## src/rtl/ddr5_cmd_scheduler.sv

```systemverilog
// ddr5_cmd_scheduler: 16-entry in-order request FIFO feeding a single-row DDR5
// command sequencer (ACT / RD / WR / PRE) with saturating 8-bit timing counters.
// Closed-page policy by default; define OPEN_PAGE_EN to keep the row open after
// CAS and serve same-row heads directly.
module ddr5_cmd_scheduler #(
    parameter int MEM_ADDR_WIDTH = 64,
    parameter int CPU_CORE_WIDTH = 4,
    parameter int MEM_OPN_WIDTH  = 3,
    parameter int QUEUE_DEPTH    = 16,
    parameter int T_RCD          = 39,
    parameter int T_RAS          = 76,
    parameter int T_RTP          = 18,
    parameter int T_WRP          = 94,
    parameter int T_RP           = 39,
    parameter int T_CCD          = 8
) (
    input  logic                           clk,
    input  logic                           rst,
    input  logic                           req_valid,
    output logic                           req_ready,
    input  logic [CPU_CORE_WIDTH-1:0]      req_core,
    input  logic [MEM_OPN_WIDTH-1:0]       req_opn,
    input  logic [MEM_ADDR_WIDTH-1:0]      req_addr,
    output logic                           req_err,
    output logic [$clog2(QUEUE_DEPTH):0]   q_count,
    output logic                           cmd_valid,
    output logic [2:0]                     cmd_type,
    output logic [2:0]                     cmd_bg,
    output logic [1:0]                     cmd_bank,
    output logic [15:0]                    cmd_row,
    output logic [9:0]                     cmd_col,
    output logic [CPU_CORE_WIDTH-1:0]      cmd_core
);
    localparam int PTR_W = $clog2(QUEUE_DEPTH);
    localparam logic [PTR_W:0] FULL_CNT = (PTR_W+1)'(QUEUE_DEPTH);
    localparam logic [MEM_OPN_WIDTH-1:0] OPN_WRITE = MEM_OPN_WIDTH'(1);
    localparam logic [MEM_OPN_WIDTH-1:0] OPN_FETCH = MEM_OPN_WIDTH'(2);

    // Each timer is loaded so that it reads 0 in the cycle where the FSM decides to
    // move to the gated command; the gated command then lands exactly T cycles after
    // its reference. tRP is checked one state later (from IDLE), hence one less.
    localparam logic [7:0] RCD_LD = 8'(T_RCD - 2);
    localparam logic [7:0] RAS_LD = 8'(T_RAS - 2);
    localparam logic [7:0] RTP_LD = 8'(T_RTP - 2);
    localparam logic [7:0] WRP_LD = 8'(T_WRP - 2);
    localparam logic [7:0] RP_LD  = 8'(T_RP - 3);

    typedef enum logic [2:0] {
        S_IDLE, S_ACT, S_WAIT_RCD, S_CAS, S_WAIT_PRE, S_PRE, S_WAIT_RP
    } state_e;

    typedef enum logic [2:0] {
        CMD_NOP = 3'd0, CMD_ACT = 3'd1, CMD_RD = 3'd2, CMD_WR = 3'd3, CMD_PRE = 3'd4
    } cmd_e;

    typedef struct packed {
        logic [CPU_CORE_WIDTH-1:0] core;
        logic                      wr;
        logic [2:0]                bg;
        logic [1:0]                bank;
        logic [15:0]               row;
        logic [9:0]                col;
    } entry_t;

    state_e                    state_q, state_d;
    entry_t                    mem_q [QUEUE_DEPTH];
    entry_t                    new_entry, head;
    logic [PTR_W-1:0]          wr_ptr_q, rd_ptr_q;
    logic [PTR_W:0]            count_q;
    logic                      err_q, push, pop, handshake;
    logic [7:0]                rcd_q, ras_q, post_q, rp_q;
    logic [2:0]                cmd_bg_q;
    logic [1:0]                cmd_bank_q;
    logic [15:0]               cmd_row_q;
    logic [9:0]                cmd_col_q;
    logic [CPU_CORE_WIDTH-1:0] cmd_core_q;
    logic                      cur_wr_q;
    logic                      unused_addr_bits;

    function automatic logic [7:0] dec_sat(input logic [7:0] v);
        return (v == 8'd0) ? 8'd0 : v - 8'd1;
    endfunction

    assign unused_addr_bits = ^{req_addr[MEM_ADDR_WIDTH-1:34], req_addr[6], req_addr[1:0]};

    assign req_ready = (count_q != FULL_CNT);
    assign handshake = req_valid && req_ready;
    assign push      = handshake && (req_opn <= OPN_FETCH);
    assign head      = mem_q[rd_ptr_q];
    assign new_entry = '{core: req_core, wr: (req_opn == OPN_WRITE), bg: req_addr[9:7],
                         bank: req_addr[11:10], row: req_addr[33:18],
                         col: {req_addr[17:12], req_addr[5:2]}};

`ifdef OPEN_PAGE_EN
    // The latched cmd_bg/bank/row always describe the open row while row_open_q is set.
    logic       row_open_q, head_hit;
    logic [7:0] ccd_q;
    localparam logic [7:0] CCD_LD = 8'(T_CCD - 2);
    assign head_hit = (head.bg == cmd_bg_q) && (head.bank == cmd_bank_q) && (head.row == cmd_row_q);

    // Open-row flag and CAS-to-CAS spacing counter.
    always_ff @(posedge clk or posedge rst) begin
        if (rst) begin
            row_open_q <= 1'b0;
            ccd_q      <= 8'd0;
        end else begin
            ccd_q <= (state_q == S_CAS) ? CCD_LD : dec_sat(ccd_q);
            if (state_q == S_ACT)      row_open_q <= 1'b1;
            else if (state_q == S_PRE) row_open_q <= 1'b0;
        end
    end
`else
    logic [7:0] unused_ccd;
    assign unused_ccd = 8'(T_CCD);
`endif

    // Queue storage: written on push only.
    // NOTE: the entry array has no reset; occupancy is governed solely by the reset pointers/count, so stale data is never read.
    always_ff @(posedge clk) begin
        if (push) mem_q[wr_ptr_q] <= new_entry;
    end

    // Queue pointers, occupancy and the illegal-opcode pulse.
    // NOTE: sequential state uses non-blocking assignments so every flop samples pre-edge values.
    always_ff @(posedge clk or posedge rst) begin
        if (rst) begin
            wr_ptr_q <= '0;
            rd_ptr_q <= '0;
            count_q  <= '0;
            err_q    <= 1'b0;
        end else begin
            err_q <= handshake && !push;
            if (push) wr_ptr_q <= wr_ptr_q + 1'b1;
            if (pop)  rd_ptr_q <= rd_ptr_q + 1'b1;
            case ({push, pop})
                2'b10:   count_q <= count_q + 1'b1;
                2'b01:   count_q <= count_q - 1'b1;
                default: count_q <= count_q;
            endcase
        end
    end

    // FSM state register.
    always_ff @(posedge clk or posedge rst) begin
        if (rst) state_q <= S_IDLE;
        else     state_q <= state_d;
    end

    // FSM next-state and head-pop decision.
    // NOTE: every combinational output gets a default first so no path infers a latch.
    always_comb begin
        state_d = state_q;
        pop     = 1'b0;
        unique case (state_q)
            S_IDLE: begin
                if (count_q != '0) begin
`ifdef OPEN_PAGE_EN
                    if (row_open_q) begin
                        if (!head_hit) begin
                            state_d = S_WAIT_PRE;
                        end else if (ccd_q == 8'd0) begin
                            pop     = 1'b1;
                            state_d = S_CAS;
                        end
                    end else if (rp_q == 8'd0) begin
                        pop     = 1'b1;
                        state_d = S_ACT;
                    end
`else
                    if (rp_q == 8'd0) begin
                        pop     = 1'b1;
                        state_d = S_ACT;
                    end
`endif
                end
            end
            S_ACT:      state_d = S_WAIT_RCD;
            S_WAIT_RCD: if (rcd_q == 8'd0) state_d = S_CAS;
`ifdef OPEN_PAGE_EN
            S_CAS:      state_d = S_IDLE;
`else
            S_CAS:      state_d = S_WAIT_PRE;
`endif
            S_WAIT_PRE: if (ras_q == 8'd0 && post_q == 8'd0) state_d = S_PRE;
            S_PRE:      state_d = S_WAIT_RP;
            S_WAIT_RP:  if (rp_q == 8'd0) state_d = S_IDLE;
            default:    state_d = S_IDLE;
        endcase
    end

    // FSM outputs: one command per command state, NOP elsewhere.
    always_comb begin
        cmd_valid = 1'b0;
        cmd_type  = CMD_NOP;
        case (state_q)
            S_ACT: begin cmd_valid = 1'b1; cmd_type = CMD_ACT; end
            S_CAS: begin cmd_valid = 1'b1; cmd_type = cur_wr_q ? CMD_WR : CMD_RD; end
            S_PRE: begin cmd_valid = 1'b1; cmd_type = CMD_PRE; end
            default: ;
        endcase
    end

    // Timing counters: loaded in the issuing command's cycle, otherwise count down to 0.
    always_ff @(posedge clk or posedge rst) begin
        if (rst) begin
            rcd_q  <= 8'd0;
            ras_q  <= 8'd0;
            post_q <= 8'd0;
            rp_q   <= 8'd0;
        end else begin
            rcd_q  <= (state_q == S_ACT) ? RCD_LD : dec_sat(rcd_q);
            ras_q  <= (state_q == S_ACT) ? RAS_LD : dec_sat(ras_q);
            post_q <= (state_q == S_CAS) ? (cur_wr_q ? WRP_LD : RTP_LD) : dec_sat(post_q);
            rp_q   <= (state_q == S_PRE) ? RP_LD : dec_sat(rp_q);
        end
    end

    // Serviced-request fields, latched when the head is popped.
    always_ff @(posedge clk or posedge rst) begin
        if (rst) begin
            cmd_bg_q   <= '0;
            cmd_bank_q <= '0;
            cmd_row_q  <= '0;
            cmd_col_q  <= '0;
            cmd_core_q <= '0;
            cur_wr_q   <= 1'b0;
        end else if (pop) begin
            cmd_bg_q   <= head.bg;
            cmd_bank_q <= head.bank;
            cmd_row_q  <= head.row;
            cmd_col_q  <= head.col;
            cmd_core_q <= head.core;
            cur_wr_q   <= head.wr;
        end
    end

    assign req_err  = err_q;
    assign q_count  = count_q;
    assign cmd_bg   = cmd_bg_q;
    assign cmd_bank = cmd_bank_q;
    assign cmd_row  = cmd_row_q;
    assign cmd_col  = cmd_col_q;
    assign cmd_core = cmd_core_q;

endmodule

```

## config.mk

```make
export PLATFORM = asap7
export DESIGN_NAME = ddr5_cmd_scheduler
export DESIGN_NICKNAME = d
export VERILOG_FILES = /design/src/rtl/ddr5_cmd_scheduler.sv
export SDC_FILE = /design/constraint.sdc
export NUM_CORES = 1
export LEC_CHECK = 0
export BUFFER_PORTS_ARGS = -buffer_cell BUFx4_ASAP7_75t_R
export CELL_PAD_IN_SITES_DETAIL_PLACEMENT = 1
export CELL_PAD_IN_SITES_GLOBAL_PLACEMENT = 2
export CORE_ASPECT_RATIO = 1.5
export CORE_MARGIN = 1
export CORE_UTILIZATION = 38
export CORNER = TC
export DETAILED_ROUTE_END_ITERATION = 16
export GPL_ROUTABILITY_DRIVEN = 0
export HOLD_SLACK_MARGIN = 10.0
export PLACE_DENSITY_LB_ADDON = 0.1
export SLEW_MARGIN = 20
export SYNTH_ARGS = -nofsm -noshare
export SYNTH_HDL_FRONTEND = slang
export SYNTH_SLANG_ARGS = --single-unit
```

## constraint.sdc

```tcl
# times in ps, capacitances in fF
create_clock -name clk -period 430 [get_ports clk]
set_input_delay 21.5 -clock clk [delete_from_list [all_inputs] [get_ports clk]]
set_output_delay 21.5 -clock clk [all_outputs]
set_load 2 [all_outputs]
```

==> impl_metrics.json, run 1 <==
{
  "area_growth_pct": 7.674,
  "final.setup.tns_ps": 0,
  "syn_area_um2": 442.6,
  "overflow": 0,
  "rsz0062_at_grt": "no",
  "synthDominantCellAreaShare": 0.3794,
  "drcViolationCount": 0,
  "p_leak_nw": 391.5,
  "core_area_um2": 1156,
  "post-route-period-util": 0.9375,
  "portBuffers": 86,
  "postCtsHoldBufs": 143,
  "cts_htree_levels": 2,
  "ys_types": 38,
  "routedWlPerCell_um": 2.662,
  "firstDrtPassIters": 4,
  "setup_viol": 0,
  "slew_headroom": 0.3457,
  "slew_viol_final": 0,
  "yosysSeqAreaShare": 0.4522,
  "hp-class": "primary input to register",
  "cap_violations": 0,
  "clk_pin_slew_ps": 18,
  "reg2reg_from": "q_count[2]",
  "antenna_left": 0,
  "cts_sinks": 661,
  "tightest_slew_ps": 209.4,
  "path_max_fanout": 6,
  "fin_skew_ps": 9.589,
  "peakVddDrop_v": 0.005176,
  "fp.dieH_um": 43.80,
  "hpwl_um": 6169,
  "dp.cells": 3688,
  "yosysMostFrequentCell": "DFFHQNx1",
  "cts_root_buf": "BUFx8",
  "synth-main-ff-cell": "DFFHQNx1",
  "vias": 28730,
  "cts_setup_buffers": 0,
  "grt_pass1_wl_um": 15680,
  "r2r_end": "q_count[3]",
  "start_util": 0.3828,
  "crit_path_start": "q_count[2]",
  "hold_viol_final": 0,
  "grt_use_total": 0.09483,
  "wl_um": 10380,
  "slowest_delay_ps": 75,
  "clock.fmax_mhz": 2480,
  "cts_made_buffers": 37,
  "p_per_area_nw_per_um2": 19020,
  "cts_buffer_depth": 3,
  "synth_largest_area_cell": "DFFHQNx1",
  "die-area_um2": 1308,
  "crit_end": "q_count[3]",
  "min_from": "req_addr[22]",
  "ff2ff_setup_slack_ps": 27,
  "start_kind": "register",
  "layout-drive-gt1-share": 0.2564,
  "drt_iter0_drc": 544,
  "nNetsFinal": 3561,
  "synth_area_leaders": "DFFHQNx1 38%, NAND2x1 10%, OA211x2 7.6%",
  "rows": 154,
  "required_ps": 509,
  "reg2regPathDepth": 10,
  "io_pins": 120,
  "async_flop_share": 0.1286,
  "fillers": 6919,
  "synth_warnings": 1,
  "endpoint_kind": "register",
  "crit_path_top_delay_cell": "DFFASRHQNx1",
  "critPathKind": "register to register",
  "cp_common_cell": "FAx1",
  "first_global_vias": 27710,
  "grt_max_degree": 145,
  "layout_min_cycle_time_ps": 403.1,
  "post_cts_resized": 0,
  "avgSynthCellArea_um2": 0.1308,
  "cts_tree": "done",
  "outcome": "finished clean",
  "netlist_instances": 3383,
  "viasPerCell": 7.367,
  "insertion_delay_ps": 98,
  "ys_ff_latch": 661,
  "fin_cells": 3900,
  "path_cells": "AND4x2, AOI211x1, OR4x2, INVx3, FAx1, INVx1, FAx1, NAND2x1, OA22x2, XNOR2x2",
  "fp.dieW_um": 29.87,
  "worstPathArrival_ps": 482,
  "antenna_cells": 0,
  "synth_common_cells": "576 x DFFHQNx1, 513 x NAND2x1, 378 x AO21x1"
}
## power by group
part	total [mW]	leakage (nW)	switching, mW	internal, mW
logic	3.58	222	1.62	1.97
registers	4.11	146	0.707	3.40
clock network	1.37	23.3	0.652	0.716
## worst min path at each step
stage                     depth (start not counted)             to  slack, ps
after global routing                              4  mem_q[12][14]         11
after global placement                            2        req_err         49
final                                             4  mem_q[12][14]         17
after CTS                                         6    cmd_bank[0]         10
after detailed placement                          2        req_err         50
after floorplan                                   1        req_err         23
## metrics by stage
step                      utilization  power [mW]  hold slack (ps)  setup slack, ps  area, um2
after global placement         0.3895       7.642            49.43            35.65      450.4
final                          0.4122       9.063            17.42            26.85      476.6
after floorplan                     -       7.195            23.13            2.201      446.4
after global routing           0.4122       9.399            10.78            16.96      476.6
after detailed placement       0.3895       7.707            49.57            35.22      450.4
after CTS                      0.4118       9.112            10.13            29.91      476.2
## flip-flops by register name, indices dropped and copies added, names as in the netlist, 5 cells and up
name     count
cmd_col     10
post_q       8
mem_q      576
q_count      5
cmd_row     16
ras_q        8
rp_q         8
rcd_q        8
## cells by family after synthesis
| family | Yosys count | share of synthesized area |
|---|---|---|
| compound gates | 1059 | 0.2567 |
| xor+xnor | 17 | 0.006192 |
| fa+ha+maj | 2 | 0.0009223 |
| buf+inv | 675 | 0.09137 |
| flops | 661 | 0.4522 |
| other cells | 1 | 0.00009881 |
| simple gates | 968 | 0.1925 |
## critical path, delay by kind of cell, from the launching register on
family | cells | cell delay, ps
AO/OA/AOI/OAI | 2 | 54
XOR/XNOR | 1 | 24
adder cells (fa/ha/maj) | 2 | 56
buffers and inverters | 2 | 42
flip-flops | 1 | 75
AND/OR/NAND/NOR | 3 | 131
## layout make-up
class / instances / area, um2 / area share
inverter: 352 / 15.50 / 0.03252
tie: 85 / 3.718 / 0.007801
sequential: 661 / 200.2 / 0.4200
clock buffer: 60 / 14.73 / 0.03090
timing repair buffer: 302 / 28.62 / 0.06005
tap: 386 / 11.26 / 0.02362
multi-input combinational: 2046 / 202.0 / 0.4238
clock inverter: 8 / 0.6415 / 0.001346
## cell usage in the layout (no fill, tap or decap), drive strengths merged, types with 72 or more instances in the layout
cell / Yosys / final
DFFHQN: 576 / 576
NAND2: 514 / 514
AO21: 378 / 378
BUF: 323 / 362
INV: 352 / 360
NOR2: 340 / 340
OA211: 290 / 290
OAI21: 147 / 147
OA21: 86 / 86
DFFASRHQN: 85 / 85
TIEHI: 1 / 85
AOI21: 81 / 81
OA33: 72 / 72
## per-layer routing
layer	wire, um	global-route usage	share of wire	vias up
M7	0	0	0	-
M6	0	0	0	0
M5	175	0.01335	0.017	0
M4	407	0.01073	0.039	123
M3	5521	0.2154	0.53	777
M2	4276	0.2165	0.41	16570
M1	-	-	-	11260
Note: power is estimated with default switching activity, not from simulation.
==> run 2, diff against run 1 <==
--- a/config.mk
+++ b/config.mk
@@ -7,10 +7,10 @@
 export LEC_CHECK = 0
 export BUFFER_PORTS_ARGS = -buffer_cell BUFx4_ASAP7_75t_R
 export CELL_PAD_IN_SITES_DETAIL_PLACEMENT = 1
-export CELL_PAD_IN_SITES_GLOBAL_PLACEMENT = 2
+export CELL_PAD_IN_SITES_GLOBAL_PLACEMENT = 1
 export CORE_ASPECT_RATIO = 1.5
-export CORE_MARGIN = 1
-export CORE_UTILIZATION = 38
+export CORE_MARGIN = 1.5
+export CORE_UTILIZATION = 45
 export CORNER = TC
 export DETAILED_ROUTE_END_ITERATION = 16
 export GPL_ROUTABILITY_DRIVEN = 0
==> run 2 against run 1 <==
  * Combinational power hardly changed
  * Global-route usage is 0.57 points higher
  * Core utilization is 7.3 points higher
  * Clock power is 4% lower
==> impl_metrics.json, run 2 (same netlist as run 1, synthesis figures left out) <==
{
  "drcViolationCount": 0,
  "clock_power_share": 0.146,
  "internal-power_mw": 6.024,
  "clk_pin_slew_ps": 20,
  "wl_m2_um": 4019,
  "drt_iter0_drc": 693,
  "cts_tree": "done",
  "r2r_end": "cmd_row[14]",
  "core_area_um2": 974.4,
  "wl_m3_um": 5418,
  "worstPathArrival_ps": 467,
  "first_global_vias": 28030,
  "antenna_cells": 0,
  "cts_made_buffers": 35,
  "slew_headroom": 0.2508,
  "endpoint_kind": "register",
  "vias": 29240,
  "slew_viol_final": 0,
  "fp.dieW_um": 28.61,
  "dr_wl_m4_um": 485,
  "hpwl_um": 5881,
  "start_util": 0.4543,
  "outcome": "finished clean",
  "holdPathStages": 4,
  "cts_setup_buffers": 0,
  "path_max_fanout": 119,
  "cts_root_buf": "BUFx8",
  "dp.cells": 3652,
  "clock.fmax_mhz": 2529,
  "hp-class": "primary input to register",
  "grt_use_total": 0.1005,
  "final.setup.tns_ps": 0,
  "reg2regPathDepth": 7,
  "grt_max_degree": 147,
  "swShare": 0.3282,
  "post_cts_resized": 0,
  "critPathKind": "register to register",
  "area_growth_pct": 6.739,
  "design_area_um2": 472.5,
  "layout_min_cycle_time_ps": 395.5,
  "tightest_slew_ps": 239.8,
  "rows": 141,
  "insertion_delay_ps": 96,
  "firstDrtPassIters": 4,
  "cts_buffer_depth": 3,
  "final_common_cell": "DFFHQNx1",
  "nNetsFinal": 3530,
  "power_mw": 8.967,
  "viasPerCell": 7.628,
  "start_kind": "register",
  "hold_viol_final": 0,
  "postCtsHoldBufs": 117,
  "p_switching_mw": 2.943,
  "layout_common_cells": "576 x DFFHQNx1, 513 x NAND2x1, 378 x AO21x1",
  "reg2reg_from": "rd_ptr_q[0]",
  "cts_htree_levels": 2,
  "fin_cells": 3833,
  "p_per_area_nw_per_um2": 18980,
  "worstHoldEndpoint": "mem_q[0][10]",
  "post-route-period-util": 0.9197,
  "top_layer": "M5",
  "combPwrFrac": 0.396,
  "top_register": "mem_q",
  "io_pins": 120,
  "fin_skew_ps": 10.29,
  "fp.dieH_um": 41.41,
  "seqPwrFrac": 0.458,
  "die-area_um2": 1185,
  "rsz0062_at_grt": "no",
  "peakVddDrop_v": 0.006171,
  "grt_pass1_wl_um": 15340,
  "p_leak_nw": 387.2,
  "overflow": 0,
  "largest_reg_flops": 576,
  "cap_violations": 0,
  "ff2ff_setup_slack_ps": 35,
  "wl_um": 10100,
  "cts_sinks": 661,
  "dp_slack_ps": 38.58,
  "postLayoutSetupSlackWorst_ps": 34.53,
  "min_from": "req_addr[18]",
  "layout-drive-gt1-share": 0.2491,
  "routedWlPerCell_um": 2.634,
  "setup_viol": 0,
  "portBuffers": 86,
  "required_ps": 502,
  "antenna_left": 0,
  "place_area_um2": 449.0
}
[run 2: through the flow]
| step | util | hold slack, ps |
|---|---|---|
| floorplan | - | 23.13 |
| global placement | 0.4608 | 49.33 |
| detailed placement | 0.4608 | 49.82 |
| CTS | 0.4844 | 10.19 |
| global route | 0.4849 | 10.81 |
| finish | 0.4849 | 15.32 |
[run 2: worst max path at each step]
stage / from / endpoint / slack, ps / depth (start not counted)
finish: rd_ptr_q[0] / cmd_row[14] / 35 / 7
global route: rp_q[2] / q_count[3] / 22 / 10
CTS: rp_q[2] / q_count[3] / 35 / 10
detailed placement: q_count[2] / q_count[3] / 39 / 10
global placement: rp_q[2] / q_count[3] / 41 / 10
floorplan: q_count[2] / q_count[3] / 2 / 11
[run 2: power groups by stage]
| stage | combinational, mW | clock, mW | sequential (mW) |
|---|---|---|---|
| 2_1_floorplan | 3.10 | 0 | 4.09 |
| 3_3_place_gp | 3.44 | 0 | 4.16 |
| 3_5_place_dp | 3.49 | 0 | 4.19 |
| 4_1_cts | 3.55 | 1.33 | 4.12 |
| 5_1_grt | 3.73 | 1.37 | 4.17 |
| 6_report | 3.55 | 1.31 | 4.11 |
[run 2: final cells by class]
cell class,instances,area [um2]
flip-flops and latches,661,200.2
fillers,6220,502.0
inverters,352,15.50
clock inverters,5,0.3645
well taps,353,10.29
clock buffers,58,14.10
multi-input cells,2046,202.0
repair buffers,273,26.35
tie cells,85,3.718
[run 2: critical path, cell delays in order (launching register included)]
cell	delay (ps)
DFFASRHQNx1	79
BUFx24	42
BUFx24	37
NAND2x1	45
OA211x2	35
OA33x2	28
AOI21x1	12
AOI21x1	14
[run 2: routing by layer]
layer | global-route usage | up-vias
M1 | - | 11200
M2 | 0.2269 | 17000
M3 | 0.2286 | 909
M4 | 0.01259 | 130
M5 | 0.01458 | 0
M6 | 0 | 0
M7 | 0 | -
==> run 3, diff against run 2 <==
--- a/config.mk
+++ b/config.mk
@@ -5,10 +5,9 @@
 export SDC_FILE = /design/constraint.sdc
 export NUM_CORES = 1
 export LEC_CHECK = 0
-export BUFFER_PORTS_ARGS = -buffer_cell BUFx4_ASAP7_75t_R
+export BUFFER_PORTS_ARGS = -buffer_cell BUFx2_ASAP7_75t_R
 export CELL_PAD_IN_SITES_DETAIL_PLACEMENT = 1
 export CELL_PAD_IN_SITES_GLOBAL_PLACEMENT = 1
-export CORE_ASPECT_RATIO = 1.5
 export CORE_MARGIN = 1.5
 export CORE_UTILIZATION = 45
 export CORNER = TC
==> run 3 against run 2 <==
  * Clock skew grew 2.1 ps
  * Fmax shrank 2.0%
  * Core utilization is essentially flat
  * Die area shrank 0.33%
  * Cell count shrank 0.50%
  * Sequential share of layout area grew 0.098 points
  * Power grew 0.24%
  * Critical endpoint is now q_count[3]
  * Highest routed layer unchanged
==> impl_metrics.json, run 3 (same netlist as run 1, synthesis figures left out) <==
{
  "path_max_fanout": 6,
  "fp.dieH_um": 34.36,
  "nNetsFinal": 3572,
  "worstPathArrival_ps": 491,
  "firstDrtPassIters": 4,
  "layout_common_cells": "576 x DFFHQNx1, 513 x NAND2x1, 378 x AO21x1",
  "cts_root_buf": "BUFx8",
  "cts_sinks": 661,
  "grt_use_total": 0.09933,
  "clock.fmax_mhz": 2477,
  "critPathKind": "register to register",
  "hpwl_um": 5699,
  "first_global_vias": 27880,
  "rows": 115,
  "drt_iter0_drc": 592,
  "drcViolationCount": 0,
  "antenna_cells": 0,
  "cts_tree": "done",
  "grt_max_degree": 147,
  "cts_buffer_depth": 3,
  "grt_pass1_wl_um": 15210,
  "peakVddDrop_v": 0.005295,
  "io_pins": 120,
  "slew_viol_final": 0,
  "path_delay_family": "simple AND/OR/NAND/NOR gates",
  "top_register": "mem_q",
  "cts_setup_buffers": 0,
  "cp.buffers_inverters": 2,
  "slew_headroom": 0.2709,
  "place_area_um2": 444.2,
  "fp.dieW_um": 34.36,
  "layout-drive-gt1-share": 0.2589,
  "tightest_slew_ps": 233.3,
  "die-area_um2": 1181,
  "fin_skew_ps": 12.35,
  "cts_htree_levels": 2,
  "start_util": 0.4552,
  "p_per_area_nw_per_um2": 19070,
  "fillers": 6213,
  "endpoint_kind": "register",
  "design_area_um2": 471.4,
  "required_ps": 518,
  "portBuffers": 86,
  "start_kind": "register",
  "multi_input_area_um2": 202.0,
  "layout_min_cycle_time_ps": 403.7,
  "crit_path_top_delay_cell": "DFFASRHQNx1",
  "cp_common_cell": "FAx1",
  "viasPerCell": 7.663,
  "overflow": 0,
  "vias": 29230,
  "largest_reg_flops": 576,
  "hold_viol_final": 0,
  "cts_made_buffers": 39,
  "outcome": "finished clean",
  "regArea_um2": 200.2,
  "area_growth_pct": 6.492,
  "routedWlPerCell_um": 2.611,
  "p_leak_nw": 385.0,
  "setup_viol": 0,
  "antenna_left": 0,
  "hp-class": "primary input to asynchronous set/reset pin",
  "post_cts_resized": 0,
  "post-route-period-util": 0.9387,
  "path_cells": "AND4x2, AOI211x1, OR4x2, INVx3, FAx1, INVx1, FAx1, NAND2x1, OA22x2, XNOR2x2",
  "cap_violations": 0,
  "core_area_um2": 972.5,
  "final_common_cell": "DFFHQNx1",
  "final.setup.tns_ps": 0,
  "wl_um": 9959,
  "insertion_delay_ps": 99,
  "clk_pin_slew_ps": 23,
  "rsz0062_at_grt": "no",
  "slowest_delay_ps": 77
}
## run 3: changes by cell type in the layout (fill, tap and decap cells not counted), moves of 2 or more
| cell | before | now |
|---|---|---|
| BUFx2 | 123 | 254 |
| BUFx24 | 3 | 0 |
| BUFx3 | 34 | 32 |
| BUFx16f | 32 | 36 |
| BUFx6f | 30 | 34 |
| BUFx4 | 87 | 0 |
## run 3: power breakdown
group          switching [mW]  total, mW  internal [mW]
Combinational            1.60       3.50           1.90
Sequential              0.703       4.11           3.41
Clock                   0.644       1.38          0.732
Total                    2.95       8.99           6.04
## run 3: layout make-up
| type | instances | share of cell area |
|---|---|---|
| sequential | 661 | 0.4247 |
| tap | 288 | 0.01782 |
| clock inverter | 6 | 0.0009279 |
| timing repair buffer | 311 | 0.05490 |
| tie | 85 | 0.007887 |
| multi-input combinational | 2046 | 0.4285 |
| clock buffer | 65 | 0.03245 |
| inverter | 352 | 0.03288 |
## run 3: through the flow
stage / hold WS (ps) / total power [mW] / worst slack (ps) / utilization / cells
floorplan: 23.13 / 7.195 / 2.201 / - / 3467
global placement: 42.38 / 7.537 / 41.66 / 0.4568 / 3586
detailed placement: 42.55 / 7.611 / 38.11 / 0.4568 / 3586
CTS: 14.02 / 9.025 / 32.77 / 0.4847 / 3814
global route: 17.07 / 9.303 / 16.21 / 0.4847 / 3814
finish: 18.70 / 8.989 / 26.35 / 0.4847 / 3814
## run 3: final timing paths
kind	startpoint	endpoint	slack, ps	cells past startpoint
min in group clk	req_addr[31]	mem_q[7][23]	23	6
worst max-delay path	q_count[2]	q_count[3]	26	10
worst min register to register	mem_q[5][10]	mem_q[5][10]	52	1
worst max register to register	q_count[2]	q_count[3]	26	10
worst min-delay path	rst	ras_q[7]	19	5
max in group asynchronous	rst	cmd_col[2]	291	6
## run 3: routing by layer
layer	wire length, um	up-vias	track usage
M1	-	11280	-
M2	4103	16820	0.2322
M3	5171	982	0.2199
M4	509	138	0.01273
M5	174	0	0.01364
M6	0	0	0
M7	0	-	0
## run 3: worst reg2reg max path, stage delays in order (launching register included)
cell and delay [ps]:
DFFASRHQNx1 77, AND4x2 51, AOI211x1 29, OR4x2 64
INVx3 18, FAx1 28, INVx1 22, FAx1 28
NAND2x1 17, OA22x2 24, XNOR2x2 34
## run 3: timing repair
item,CTS,global route
endpoints found under the setup margin,0,0
endpoints found under the hold margin,621,0
hold buffers,157,0
